### src/rtl/uart_pkg.sv
// rtl/uart_pkg.sv - shared UART types, defaults and helpers
package uart_pkg;

  typedef enum logic [2:0] {
    RX_IDLE,
    RX_START,
    RX_DATA,
    RX_PARITY,
    RX_STOP
  } rx_state_e;

  localparam int DEFAULT_DATA_BITS  = 8;
  localparam int DEFAULT_OVERSAMPLE = 16;
  localparam int DEFAULT_DIV_WIDTH  = 12;

  function automatic logic majority3(input logic a, input logic b, input logic c);
    return (a & b) | (a & c) | (b & c);
  endfunction

endpackage

### src/rtl/uart_baud_tick.sv
// rtl/uart_baud_tick.sv - programmable sample-tick divider
module uart_baud_tick
  import uart_pkg::*;
#(
  parameter int DIV_WIDTH = DEFAULT_DIV_WIDTH
) (
  input  logic                 clk,
  input  logic                 reset,
  input  logic [DIV_WIDTH-1:0] io_divisor,
  input  logic                 io_restart,
  output logic                 io_tick
);

  logic [DIV_WIDTH-1:0] cnt;

  // Divisor is only picked up on reload, so a change never truncates a running period.
  always_ff @(posedge clk) begin
    if (reset || io_restart) begin
      cnt <= '0;
    end else if (cnt == '0) begin
      cnt <= io_divisor;
    end else begin
      cnt <= cnt - 1'b1;
    end
  end

  assign io_tick = (cnt == '0);

endmodule

### src/rtl/uart_rx_core.sv
// rtl/uart_rx_core.sv - oversampling UART receiver with majority-vote sampling
module uart_rx_core
  import uart_pkg::*;
#(
  parameter int DATA_BITS  = DEFAULT_DATA_BITS,
  parameter int OVERSAMPLE = DEFAULT_OVERSAMPLE,
  parameter int DIV_WIDTH  = DEFAULT_DIV_WIDTH
) (
  input  logic                 clk,
  input  logic                 reset,
  input  logic [DIV_WIDTH-1:0] io_divisor,
  input  logic                 io_parityEnable,
  input  logic                 io_parityOdd,
  input  logic                 io_stopBits2,
  input  logic                 io_rxd,
  output logic [DATA_BITS-1:0] io_data,
  output logic                 io_valid,
  input  logic                 io_ready,
  output logic                 io_frameError,
  output logic                 io_parityError,
  output logic                 io_breakDetect,
  output logic                 io_overrun,
  input  logic                 io_errorClear
);

  localparam int PW = $clog2(OVERSAMPLE);
  localparam int BW = (DATA_BITS > 1) ? $clog2(DATA_BITS) : 1;
  localparam logic [PW-1:0] PH_S0    = PW'(OVERSAMPLE / 2 - 1);
  localparam logic [PW-1:0] PH_S1    = PW'(OVERSAMPLE / 2);
  localparam logic [PW-1:0] PH_S2    = PW'(OVERSAMPLE / 2 + 1);
  localparam logic [PW-1:0] PH_END   = PW'(OVERSAMPLE - 1);
  localparam logic [BW-1:0] LAST_BIT = BW'(DATA_BITS - 1);

  rx_state_e state, state_n;

  logic                 sync1, rxs, rxs_q;
  logic                 tick, fall, start_edge;
  logic [PW-1:0]        phase;
  logic                 s0, s1, maj;
  logic                 mid_done, bit_end, last_stop, commit;
  logic [BW-1:0]        bit_idx;
  logic                 stop_idx;
  logic [DATA_BITS-1:0] data_sr;
  logic                 par_err, ferr, stop1_zero;

  always_ff @(posedge clk) begin
    if (reset) begin
      sync1 <= 1'b1;
      rxs   <= 1'b1;
      rxs_q <= 1'b1;
    end else begin
      sync1 <= io_rxd;
      rxs   <= sync1;
      rxs_q <= rxs;
    end
  end

  assign fall       = rxs_q & ~rxs;
  assign start_edge = (state == RX_IDLE) && fall;

  uart_baud_tick #(.DIV_WIDTH(DIV_WIDTH)) u_baud_tick (
    .clk        (clk),
    .reset      (reset),
    .io_divisor (io_divisor),
    .io_restart (start_edge),
    .io_tick    (tick)
  );

  // The vote completes on the third sample; that tick is where each bit is decided.
  assign maj       = majority3(s0, s1, rxs);
  assign mid_done  = tick && (phase == PH_S2);
  assign bit_end   = tick && (phase == PH_END);
  assign last_stop = (stop_idx == io_stopBits2);
  assign commit    = (state == RX_STOP) && mid_done && last_stop;

  always_ff @(posedge clk) begin
    if (reset) state <= RX_IDLE;
    else       state <= state_n;
  end

  always_comb begin
    state_n = state;
    case (state)
      RX_IDLE:   if (fall) state_n = RX_START;
      RX_START: begin
        if (mid_done && maj) state_n = RX_IDLE;
        else if (bit_end)    state_n = RX_DATA;
      end
      RX_DATA:   if (bit_end && (bit_idx == LAST_BIT)) state_n = io_parityEnable ? RX_PARITY : RX_STOP;
      RX_PARITY: if (bit_end) state_n = RX_STOP;
      RX_STOP:   if (commit) state_n = RX_IDLE;
      default:   state_n = RX_IDLE;
    endcase
  end

  always_ff @(posedge clk) begin
    if (reset) begin
      phase      <= '0;
      s0         <= 1'b1;
      s1         <= 1'b1;
      bit_idx    <= '0;
      stop_idx   <= 1'b0;
      data_sr    <= '0;
      par_err    <= 1'b0;
      ferr       <= 1'b0;
      stop1_zero <= 1'b0;
    end else if (start_edge) begin
      phase      <= '0;
      bit_idx    <= '0;
      stop_idx   <= 1'b0;
      data_sr    <= '0;
      par_err    <= 1'b0;
      ferr       <= 1'b0;
      stop1_zero <= 1'b0;
    end else if ((state != RX_IDLE) && tick) begin
      phase <= (phase == PH_END) ? '0 : phase + 1'b1;
      if (phase == PH_S0) s0 <= rxs;
      if (phase == PH_S1) s1 <= rxs;
      if (phase == PH_S2) begin
        case (state)
          RX_DATA:   data_sr[bit_idx] <= maj;
          RX_PARITY: par_err <= ((^data_sr) ^ maj) != io_parityOdd;
          RX_STOP: begin
            if (!maj) ferr <= 1'b1;
            if (stop_idx == 1'b0) stop1_zero <= ~maj;
          end
          default: ;
        endcase
      end
      if (phase == PH_END) begin
        if (state == RX_DATA) bit_idx  <= bit_idx + 1'b1;
        if (state == RX_STOP) stop_idx <= 1'b1;
      end
    end
  end

  // A commit into a full holding register is dropped, leaving the old byte intact.
  always_ff @(posedge clk) begin
    if (reset) begin
      io_valid       <= 1'b0;
      io_data        <= '0;
      io_frameError  <= 1'b0;
      io_parityError <= 1'b0;
      io_breakDetect <= 1'b0;
      io_overrun     <= 1'b0;
    end else begin
      if (commit && (!io_valid || io_ready)) begin
        io_valid       <= 1'b1;
        io_data        <= data_sr;
        io_frameError  <= ferr | ~maj;
        io_parityError <= par_err;
        io_breakDetect <= (data_sr == '0) && ((stop_idx == 1'b0) ? ~maj : stop1_zero);
      end else if (io_valid && io_ready) begin
        io_valid <= 1'b0;
      end
      if (commit && io_valid && !io_ready) io_overrun <= 1'b1;
      else if (io_errorClear)              io_overrun <= 1'b0;
    end
  end

endmodule
### config.mk
export PLATFORM = asap7
export DESIGN_NAME = uart_rx_core
export DESIGN_NICKNAME = d
export VERILOG_FILES = /design/src/rtl/uart_pkg.sv /design/src/rtl/uart_baud_tick.sv /design/src/rtl/uart_rx_core.sv
export SDC_FILE = /design/constraint.sdc
export NUM_CORES = 1
export LEC_CHECK = 0
export BUFFER_PORTS_ARGS = -buffer_cell BUFx4_ASAP7_75t_R
export CORE_UTILIZATION = 56
export CORNER = WC
export DETAILED_ROUTE_END_ITERATION = 16
export GPL_TIMING_DRIVEN = 1
export PLACE_DENSITY = 0.78
export SYNTH_ARGS = -nofsm -noshare
export SYNTH_HDL_FRONTEND = slang
export SYNTH_SLANG_ARGS = --single-unit
### constraint.sdc
# times in ps, capacitances in fF
create_clock -name clk -period 540 [get_ports clk]
set_input_delay 162 -clock clk [delete_from_list [all_inputs] [get_ports clk]]
set_output_delay 162 -clock clk [all_outputs]
set_load 2 [all_outputs]
### asap7_excerpts/config.mk
# From asap7/config.mk (excerpt)
# The design's config.mk overrides what is set with ?=.
export DONT_USE_CELLS          = *x1p*_ASAP7* *xp*_ASAP7*
export DONT_USE_CELLS          += SDF* ICG*
export IO_PLACER_H             ?= M4
export IO_PLACER_V             ?= M5
export PLACE_DENSITY ?= 0.60
export MIN_ROUTING_LAYER       ?= M2
export MIN_CLK_ROUTING_LAYER   ?= M4
export MAX_ROUTING_LAYER       ?= M7
### asap7_excerpts/tech.lef
# From asap7/lef/asap7_tech_1x_201209.lef (excerpt)
LAYER M2
  TYPE ROUTING ;
  DIRECTION HORIZONTAL ;
  WIDTH 0.018 ;
  PITCH 0.045 0.036 ;
END M2
LAYER M3
  TYPE ROUTING ;
  DIRECTION VERTICAL ;
  PITCH 0.036 ;
  WIDTH 0.018 ;
END M3
LAYER M4
  TYPE ROUTING ;
  DIRECTION HORIZONTAL ;
  PITCH 0.048 ;
  WIDTH 0.024 ;
END M4
LAYER M5
  TYPE ROUTING ;
  DIRECTION VERTICAL ;
  PITCH 0.048 ;
  WIDTH 0.024 ;
END M5
LAYER M6
  TYPE ROUTING ;
  DIRECTION HORIZONTAL ;
  PITCH 0.064 ;
  WIDTH 0.032 ;
END M6
LAYER M7
  TYPE ROUTING ;
  DIRECTION VERTICAL ;
  PITCH 0.064 ;
  WIDTH 0.032 ;
  TYPE ROUTING ;
  DIRECTION VERTICAL ;
END M7
# From asap7/lef/asap7sc7p5t_28_R_1x_220121a.lef (excerpt)
SITE asap7sc7p5t
  CLASS CORE ;
  SIZE 0.054 BY 0.270 ;
END asap7sc7p5t
### asap7_excerpts/setRC.tcl
# From asap7/setRC.tcl (excerpt)
# kohm/um and fF/um, for estimates until the routed wires are extracted.
set_layer_rc -layer M2 -resistance 4.62311E-02 -capacitance 1.84542E-01
set_layer_rc -layer M3 -resistance 3.63251E-02 -capacitance 1.53955E-01
set_layer_rc -layer M4 -resistance 2.03083E-02 -capacitance 1.89434E-01
set_layer_rc -layer M5 -resistance 1.93005E-02 -capacitance 1.71593E-01
set_layer_rc -layer M6 -resistance 1.18619E-02 -capacitance 1.76146E-01
set_layer_rc -layer M7 -resistance 1.25311E-02 -capacitance 1.47030E-01
set_wire_rc -signal -resistance 3.23151E-02 -capacitance 1.73323E-01
set_wire_rc -clock -resistance 5.13971E-02 -capacitance 1.44549E-01
### asap7_excerpts/cells.lib
/* Excerpt of the cell library that the flow read, with its values unchanged. It holds, for a
   selection of cell families, the type with the most total area after synthesis. Some cells of the
   worst setup path after layout are included. Delay tables are given for some arcs of that path,
   cut to the rows and columns near its slews and loads. Of an arc's conditions, only those that set
   its delay on the path are kept. All files have the units and conditions of the first. Other
   cells, attributes and tables are omitted. */
/* asap7/lib/NLDM/asap7sc7p5t_OA_RVT_SS_nldm_211120.lib.gz */
library (asap7sc7p5t_OA_RVT_SS_nldm_211120) {
  delay_model : table_lookup;
  capacitive_load_unit (1,ff);
  leakage_power_unit : "1pW";
  time_unit : "1ps";
  voltage_unit : "1V";
  nom_temperature : 100;
  nom_voltage : 0.63;
  operating_conditions (PVT_0P63V_100C) {
    process : 1;
    temperature : 100;
    voltage : 0.63;
  }
  lu_table_template (delay_template_7x7_x1) {
    variable_1 : input_net_transition;
    variable_2 : total_output_net_capacitance;
  }
  cell (OA211x2_ASAP7_75t_R) {
    area : 0.11664;
    leakage_power () {
      value : 2244.72;
    }
    pin (Y) {
      direction : output;
      function : "(A1 * B * C) + (A2 * B * C)";
      timing () {
        related_pin : "A2";
        timing_sense : positive_unate;
        timing_type : combinational;
        cell_rise (delay_template_7x7_x1) {
          index_1 ("80, 160");
          index_2 ("1.44, 2.88");
          values ( \
            "58.3375, 64.9339", \
            "72.3161, 79.0523" \
          );
        }
      }
    }
    pin (A1) {
      direction : input;
      capacitance : 0.452518;
    }
    pin (A2) {
      direction : input;
      capacitance : 0.481403;
    }
    pin (B) {
      direction : input;
      capacitance : 0.364942;
    }
    pin (C) {
      direction : input;
      capacitance : 0.375156;
    }
  }
  cell (OA21x2_ASAP7_75t_R) {
    area : 0.10206;
    pin (Y) {
      direction : output;
      function : "(A1 * B) + (A2 * B)";
      timing () {
        related_pin : "B";
        timing_sense : positive_unate;
        timing_type : combinational;
        when : "(A1 * !A2)";
        cell_rise (delay_template_7x7_x1) {
          index_1 ("20, 40, 80, 160");
          index_2 ("11.52, 23.04");
          values ( \
            "70.1338, 107.277", \
            "75.0625, 112.223", \
            "83.7389, 120.904", \
            "96.3661, 133.995" \
          );
        }
      }
    }
    pin (A1) {
      direction : input;
      capacitance : 0.513005;
    }
    pin (A2) {
      direction : input;
      capacitance : 0.542924;
    }
    pin (B) {
      direction : input;
      capacitance : 0.531608;
    }
  }
}
/* asap7/lib/NLDM/asap7sc7p5t_SEQ_RVT_SS_nldm_220123.lib */
library (asap7sc7p5t_SEQ_RVT_SS_nldm_220123) {
  lu_table_template (delay_template_7x7) {
    variable_1 : input_net_transition;
    variable_2 : total_output_net_capacitance;
  }
  cell (DFFHQNx1_ASAP7_75t_R) {
    area : 0.2916;
    leakage_power () {
      value : 3148.24;
    }
    pin (QN) {
      direction : output;
      function : "IQN";
      timing () {
        related_pin : "CLK";
        timing_sense : non_unate;
        timing_type : rising_edge;
        cell_rise (delay_template_7x7) {
          index_1 ("40, 80, 160");
          index_2 ("2.88, 5.76");
          values ( \
            "101.323, 122.435", \
            "111.686, 132.8", \
            "126.389, 147.51" \
          );
        }
      }
    }
    pin (CLK) {
      direction : input;
      capacitance : 0.446638;
    }
    pin (D) {
      direction : input;
      capacitance : 0.524726;
    }
    ff (IQN,IQNN) {
      clocked_on : "CLK";
      next_state : "!D";
    }
  }
}
/* asap7/lib/NLDM/asap7sc7p5t_SIMPLE_RVT_SS_nldm_211120.lib.gz */
library (asap7sc7p5t_SIMPLE_RVT_SS_nldm_211120) {
  lu_table_template (delay_template_7x7_x1) {
    variable_1 : input_net_transition;
    variable_2 : total_output_net_capacitance;
  }
  cell (AND3x1_ASAP7_75t_R) {
    area : 0.08748;
    leakage_power () {
      value : 1507.8;
    }
    pin (Y) {
      direction : output;
      function : "(A * B * C)";
    }
    pin (A) {
      direction : input;
      capacitance : 0.548668;
    }
    pin (B) {
      direction : input;
      capacitance : 0.511133;
    }
    pin (C) {
      direction : input;
      capacitance : 0.510343;
    }
  }
  cell (AND4x2_ASAP7_75t_R) {
    area : 0.11664;
    pin (Y) {
      direction : output;
      function : "(A * B * C * D)";
      timing () {
        related_pin : "A";
        timing_sense : positive_unate;
        timing_type : combinational;
        cell_rise (delay_template_7x7_x1) {
          index_1 ("20, 40");
          index_2 ("2.88, 5.76");
          values ( \
            "58.9017, 70.9281", \
            "64.5856, 76.6289" \
          );
        }
      }
    }
    pin (A) {
      direction : input;
      capacitance : 0.551918;
    }
    pin (B) {
      direction : input;
      capacitance : 0.510145;
    }
    pin (C) {
      direction : input;
      capacitance : 0.506516;
    }
    pin (D) {
      direction : input;
      capacitance : 0.524189;
    }
  }
  cell (AND5x1_ASAP7_75t_R) {
    area : 0.11664;
    pin (Y) {
      direction : output;
      function : "(A * B * C * D * E)";
      timing () {
        related_pin : "D";
        timing_sense : positive_unate;
        timing_type : combinational;
        cell_rise (delay_template_7x7_x1) {
          index_1 ("40, 80");
          index_2 ("5.76, 11.52");
          values ( \
            "97.9564, 135.735", \
            "104.178, 141.967" \
          );
        }
      }
    }
    pin (A) {
      direction : input;
      capacitance : 0.481024;
    }
    pin (B) {
      direction : input;
      capacitance : 0.433086;
    }
    pin (C) {
      direction : input;
      capacitance : 0.431762;
    }
    pin (D) {
      direction : input;
      capacitance : 0.431474;
    }
    pin (E) {
      direction : input;
      capacitance : 0.469494;
    }
  }
  cell (NAND2x1_ASAP7_75t_R) {
    area : 0.08748;
    leakage_power () {
      value : 1019.9;
    }
    pin (Y) {
      direction : output;
      function : "(!A) + (!B)";
    }
    pin (A) {
      direction : input;
      capacitance : 0.924899;
    }
    pin (B) {
      direction : input;
      capacitance : 0.924444;
    }
  }
  cell (XNOR2x2_ASAP7_75t_R) {
    area : 0.16038;
    leakage_power () {
      value : 3279.96;
    }
    pin (Y) {
      direction : output;
      function : "(A * B) + (!A * !B)";
    }
    pin (A) {
      direction : input;
      capacitance : 0.902191;
    }
    pin (B) {
      direction : input;
      capacitance : 0.858791;
    }
  }
}
# [Cells and area after synthesis, for the excerpt's cell types]
[synth_cell_usage] lib_cell="DFFHQNx1" n=52 area_um2=15.163
[synth_cell_usage] lib_cell="XNOR2x2" n=16 area_um2=2.566
[synth_cell_usage] lib_cell="NAND2x1" n=28 area_um2=2.449
[synth_cell_usage] lib_cell="OA211x2" n=21 area_um2=2.449
[synth_cell_usage] lib_cell="AND3x1" n=24 area_um2=2.100
[synth_cell_usage] lib_cell="OA21x2" n=10 area_um2=1.021
[synth_cell_usage] lib_cell="AND4x2" n=5 area_um2=0.583
[synth_cell_usage] lib_cell="AND5x1" n=4 area_um2=0.467
[synth_cell_usage] lib_cell="types not in the excerpt (21)" n=152 area_um2=14.070
[synth_cell_usage] lib_cell="all cells" n=312 area_um2=40.868

# [Worst setup path after layout, arc by arc]
# Loads are pin plus wire capacitance. Wire resistance can move a delay away from a plain table lookup.
[layout_path_start] path_kind="reg-to-reg" launch_clock_arrival_ps=88.8
[layout_arcs] lib_cell="DFFHQNx1" arc="CLK to QN" edge_in_out="rise to rise" input_wire_delay_ps=0.0 input_slew_ps=74.8 fanout=5 output_load_fF=4.09 arc_delay_ps=119.1
[layout_arcs] lib_cell="AND5x2" arc="C to Y" edge_in_out="rise to rise" input_wire_delay_ps=0.2 input_slew_ps=77.0 fanout=6 output_load_fF=3.82 arc_delay_ps=79.0
[layout_arcs] lib_cell="AND5x1" arc="D to Y" edge_in_out="rise to rise" input_wire_delay_ps=0.4 input_slew_ps=42.4 fanout=1 output_load_fF=0.63 arc_delay_ps=64.7
[layout_arcs] lib_cell="AND4x2" arc="A to Y" edge_in_out="rise to rise" input_wire_delay_ps=0.0 input_slew_ps=25.1 fanout=4 output_load_fF=3.53 arc_delay_ps=62.7
[layout_arcs] lib_cell="OA21x2" arc="B to Y" edge_in_out="rise to rise" input_wire_delay_ps=0.9 input_slew_ps=42.2 fanout=20 output_load_fF=14.85 arc_delay_ps=85.0
[layout_arcs] lib_cell="OA211x2" arc="A2 to Y" edge_in_out="rise to rise" input_wire_delay_ps=2.9 input_slew_ps=118.7 fanout=1 output_load_fF=0.65 arc_delay_ps=61.5
[layout_capture] arrival_time_ps=565.3 t_required_ps=609.4 path_slack_ps=44.1

==> results.txt <==
----------------------------------------------------
[Outcome]
  Outcome ... completed

[Finish]
  Commonest cells after routing, fill and taps aside ... DFFHQNx1_ASAP7_75t_R, BUFx4_ASAP7_75t_R, INVx1_ASAP7_75t_R
  Final core utilization ... 62.4%
  Net count, final ... 342
  Number of fill cells in the layout ... 384
  Fraction of final layout cells sized beyond drive strength 1 ... 36.8%
  Diode count ... 0
  Syn-to-layout area delta ... 8.31%
  Most common cell after layout, fill and taps aside ... DFFHQNx1_ASAP7_75t_R

[Place]
  RD Place Congestion ... 0.546
  Buffers added on ports ... 32
  Post-Place Worst Slack ... 47.0 ps
  Half-perimeter wire length after placement ... 447 um

[Worst setup path]
  Delay of the slowest cell on the worst path ... 119 ps
  Data required time at the worst endpoint ... 609 ps
  Critical path type ... flop to flop
  CP arrival ... 565 ps
  Maximum fanout count along the critical path ... 20
  Nature of the critical path startpoint ... flop
  Slowest stage cell on the critical path ... DFFHQNx1_ASAP7_75t_R
  Number of cells on the worst reg-to-reg path ... 5
  Worst-path cell chain ... AND5x2, AND5x1, AND4x2, OA21x2, OA211x2
  Critical path capture point type ... flop

[Clock tree]
  CTS tree ... done
  Clock buffer depth ... 2
  Total clock sinks ... 52
  Number of buffers added by the clock tree synthesis step ... 5
  Clock transition at path regs ... 75 ps
  Clock latency at the later pin of the worst-skew pair ... 89 ps
  Library cell used as clock root buffer ... BUFx2_ASAP7_75t_R
  Post-CTS Resized ... 0
  Number of H-tree branching levels ... 2
  Post-CTS setup buffers ... 0
  Hold-fix buffer count after cts ... 0

[STA]
  Final setup violation count ... 0
  RSZ-0062 raised after global routing ... no
  Achievable clock frequency ... 2.02 GHz
  Worst Slack Setup Final ... 44.1 ps
  Post-layout minimum cycle time ... 496 ps
  Relative max-transition margin ... 52.2%
  Final count of pins violating max slew ... 0
  Count of endpoints failing hold in the final timing report ... 0
  Setup TNS Final ... 0 ps
  Slew @ Worst Pin ... 153 ps
  Final setup skew ... 10.1 ps
  Portion of the clock cycle consumed by the worst path in the final layout ... 91.8%

[Yosys]
  Share of the yosys chip area belonging to registers ... 37.1%
  Syn nets ... 332
  Synthesized flop and latch total ... 52
  Yosys top cell area share ... 37.1%
  Count of yosys warnings during synthesis ... 1
  Synth cell types ... 29
  Post-synthesis instance area ... 40.9 um2
  Leading register cell type out of synthesis ... DFFHQNx1_ASAP7_75t_R
  Top cells by area, synth ... DFFHQNx1_ASAP7_75t_R, XNOR2x2_ASAP7_75t_R, NAND2x1_ASAP7_75t_R
  Cells after synthesis ... 312
  Post-synthesis cell type with the largest combined area ... DFFHQNx1_ASAP7_75t_R
  Post-synth ARST share ... 0%
  Mean area per synthesized cell ... 0.131 um2

[Die]
  Total core area ... 71.0 um2
  Die area ... 111 um2
  Initial cell density of the core ... 57.6%
  Number of top-level design ports ... 33
  Vertical die dimension ... 10.5 um
  Row cnt ... 31
  Width of the chip ... 10.5 um

[Pwr]
  Sw Ratio ... 31.9%
  Static leakage power ... 588 nW
  Clock share of power ... 18.9%
  Logic pwr share ... 40.6%
  Internal power consumption ... 0.213 mW
  Power density over the cells ... 7080 nW/um2
  Portion of total power attributed to sequential cells ... 40.5%
  VDD IR max ... 2480 uV
  Switching Power ... 0.0999 mW

[Detailed routing]
  1st-pass router iterations ... 4
  Routed M2 length ... 245 um
  Detailed-route DRC error count ... 0
  Wire length on M3 ... 282 um
  Mean number of vias per cell ... 6.45
  Total via count after detailed routing ... 2482
  Total length of routed M4 wires ... 42 um
  Post-detailed-routing wire length ... 585 um
  DRC violation total after the first TritonRoute iteration ... 53
  Antenna Violating Nets Remaining ... 0
  Routed len/inst ... 1.52 um

[Hold path]
  Type of the tightest min-delay check ... flop to flop
  Number of cells on the worst hold path ... 1

[Global routing]
  Maximum number of pins on one net before global-route repair ... 30
  Wire length of the first global-routing pass ... 990 um
  Number of global-route vias before repair ... 2294
  Overflow left after global routing ... 0
  Combined global-route utilization of all metal layers ... 6.71%

[Run]
  Max capacitance violation total ... 0

----------------------------------------------------
power by group through the flow:
| stage | sequential, mW | clock, mW | combinational (mW) |
|---|---|---|---|
| finish | 0.127 | 0.0592 | 0.127 |
| global route | 0.128 | 0.0622 | 0.134 |
| CTS | 0.127 | 0.0600 | 0.128 |
| detailed placement | 0.131 | 0 | 0.127 |
| global placement | 0.131 | 0 | 0.126 |
| floorplan | 0.130 | 0 | 0.124 |
cell usage after synthesis, types with 5 or more instances:
| cell type | instances |
|---|---|
| BUFx6f_ASAP7_75t_R | 9 |
| NOR2x1_ASAP7_75t_R | 8 |
| AND2x2_ASAP7_75t_R | 11 |
| AOI21x1_ASAP7_75t_R | 5 |
| XOR2x2_ASAP7_75t_R | 5 |
| AO21x1_ASAP7_75t_R | 12 |
| DFFHQNx1_ASAP7_75t_R | 52 |
| INVx1_ASAP7_75t_R | 30 |
| OAI21x1_ASAP7_75t_R | 11 |
| AND3x1_ASAP7_75t_R | 24 |
| OR2x2_ASAP7_75t_R | 5 |
| AND4x2_ASAP7_75t_R | 5 |
| OA211x2_ASAP7_75t_R | 21 |
| NAND2x1_ASAP7_75t_R | 28 |
| OR3x1_ASAP7_75t_R | 20 |
| XNOR2x2_ASAP7_75t_R | 16 |
| BUFx2_ASAP7_75t_R | 20 |
| OA21x2_ASAP7_75t_R | 10 |
stage by stage:
stage | instance area (um2) | std cells | power [mW] | hold slack (ps)
after floorplan | 40.9 | 312 | 0.253 | 67.4
after global placement | 42.9 | 377 | 0.257 | 68.6
after detailed placement | 42.9 | 377 | 0.257 | 69.4
after CTS | 44.3 | 385 | 0.314 | 67.9
after global routing | 44.3 | 385 | 0.324 | 69.9
final | 44.3 | 385 | 0.313 | 67.4
sequential cells by signal, indices dropped and copies added, names as in the netlist:
name	flops
stop1_zero	1
io_valid	1
par_err	1
io_parityError	1
s1	1
u_baud_tick.cnt	12
rxs_q	1
stop_idx	1
io_breakDetect	1
io_data	8
state	3
sync1	1
io_overrun	1
ferr	1
io_frameError	1
phase	4
data_sr	8
bit_idx	3
s0	1
rxs	1
layer usage:
metal / vias up / share of wire [%] / track usage, %
M1: 1066 / - / -
M2: 1316 / 42 / 15.2
M3: 84 / 48 / 13.1
M4: 14 / 7.2 / 2.26
M5: 2 / 2.2 / 2.09
M6: 0 / 0.17 / 0
M7: - / 0 / 0
worst max-delay path, delay by kind of cell, from the launching register on:
| family | cells | cell delay, ps |
|---|---|---|
| compound gates | 2 | 146 |
| flops | 1 | 119 |
| simple gates | 3 | 206 |
path summary, 6_finish.rpt:
check                     startpoint  slack, ps          to
hold / removal                 sync1         67         rxs
setup / recovery  u_baud_tick.cnt[1]         44  io_data[0]
hold reg to reg                sync1         67         rxs
setup reg to reg  u_baud_tick.cnt[1]         44  io_data[0]
area by class of cell:
type / count / area (um2) / share of cell area (%)
Clock inverter: 1 / 0.321 / 0.725
Multi-Input combinational cell: 199 / 21.2 / 48.0
Sequential cell: 52 / 15.2 / 34.3
Clock buffer: 7 / 1.01 / 2.27
Timing Repair Buffer: 34 / 3.41 / 7.71
Inverter: 30 / 1.31 / 2.96
Tap cell: 62 / 1.81 / 4.08
cells by family after synthesis:
kind of cell	synth area share, %
adders and majority gates	0.642
buffers and inverters	10.9
DFF	37.1
and+or+nand+nor	25.7
AOI/OAI and AO/OA	17.4
xor gates and xnor gates	8.24
(Power assumes the default switching activity.)
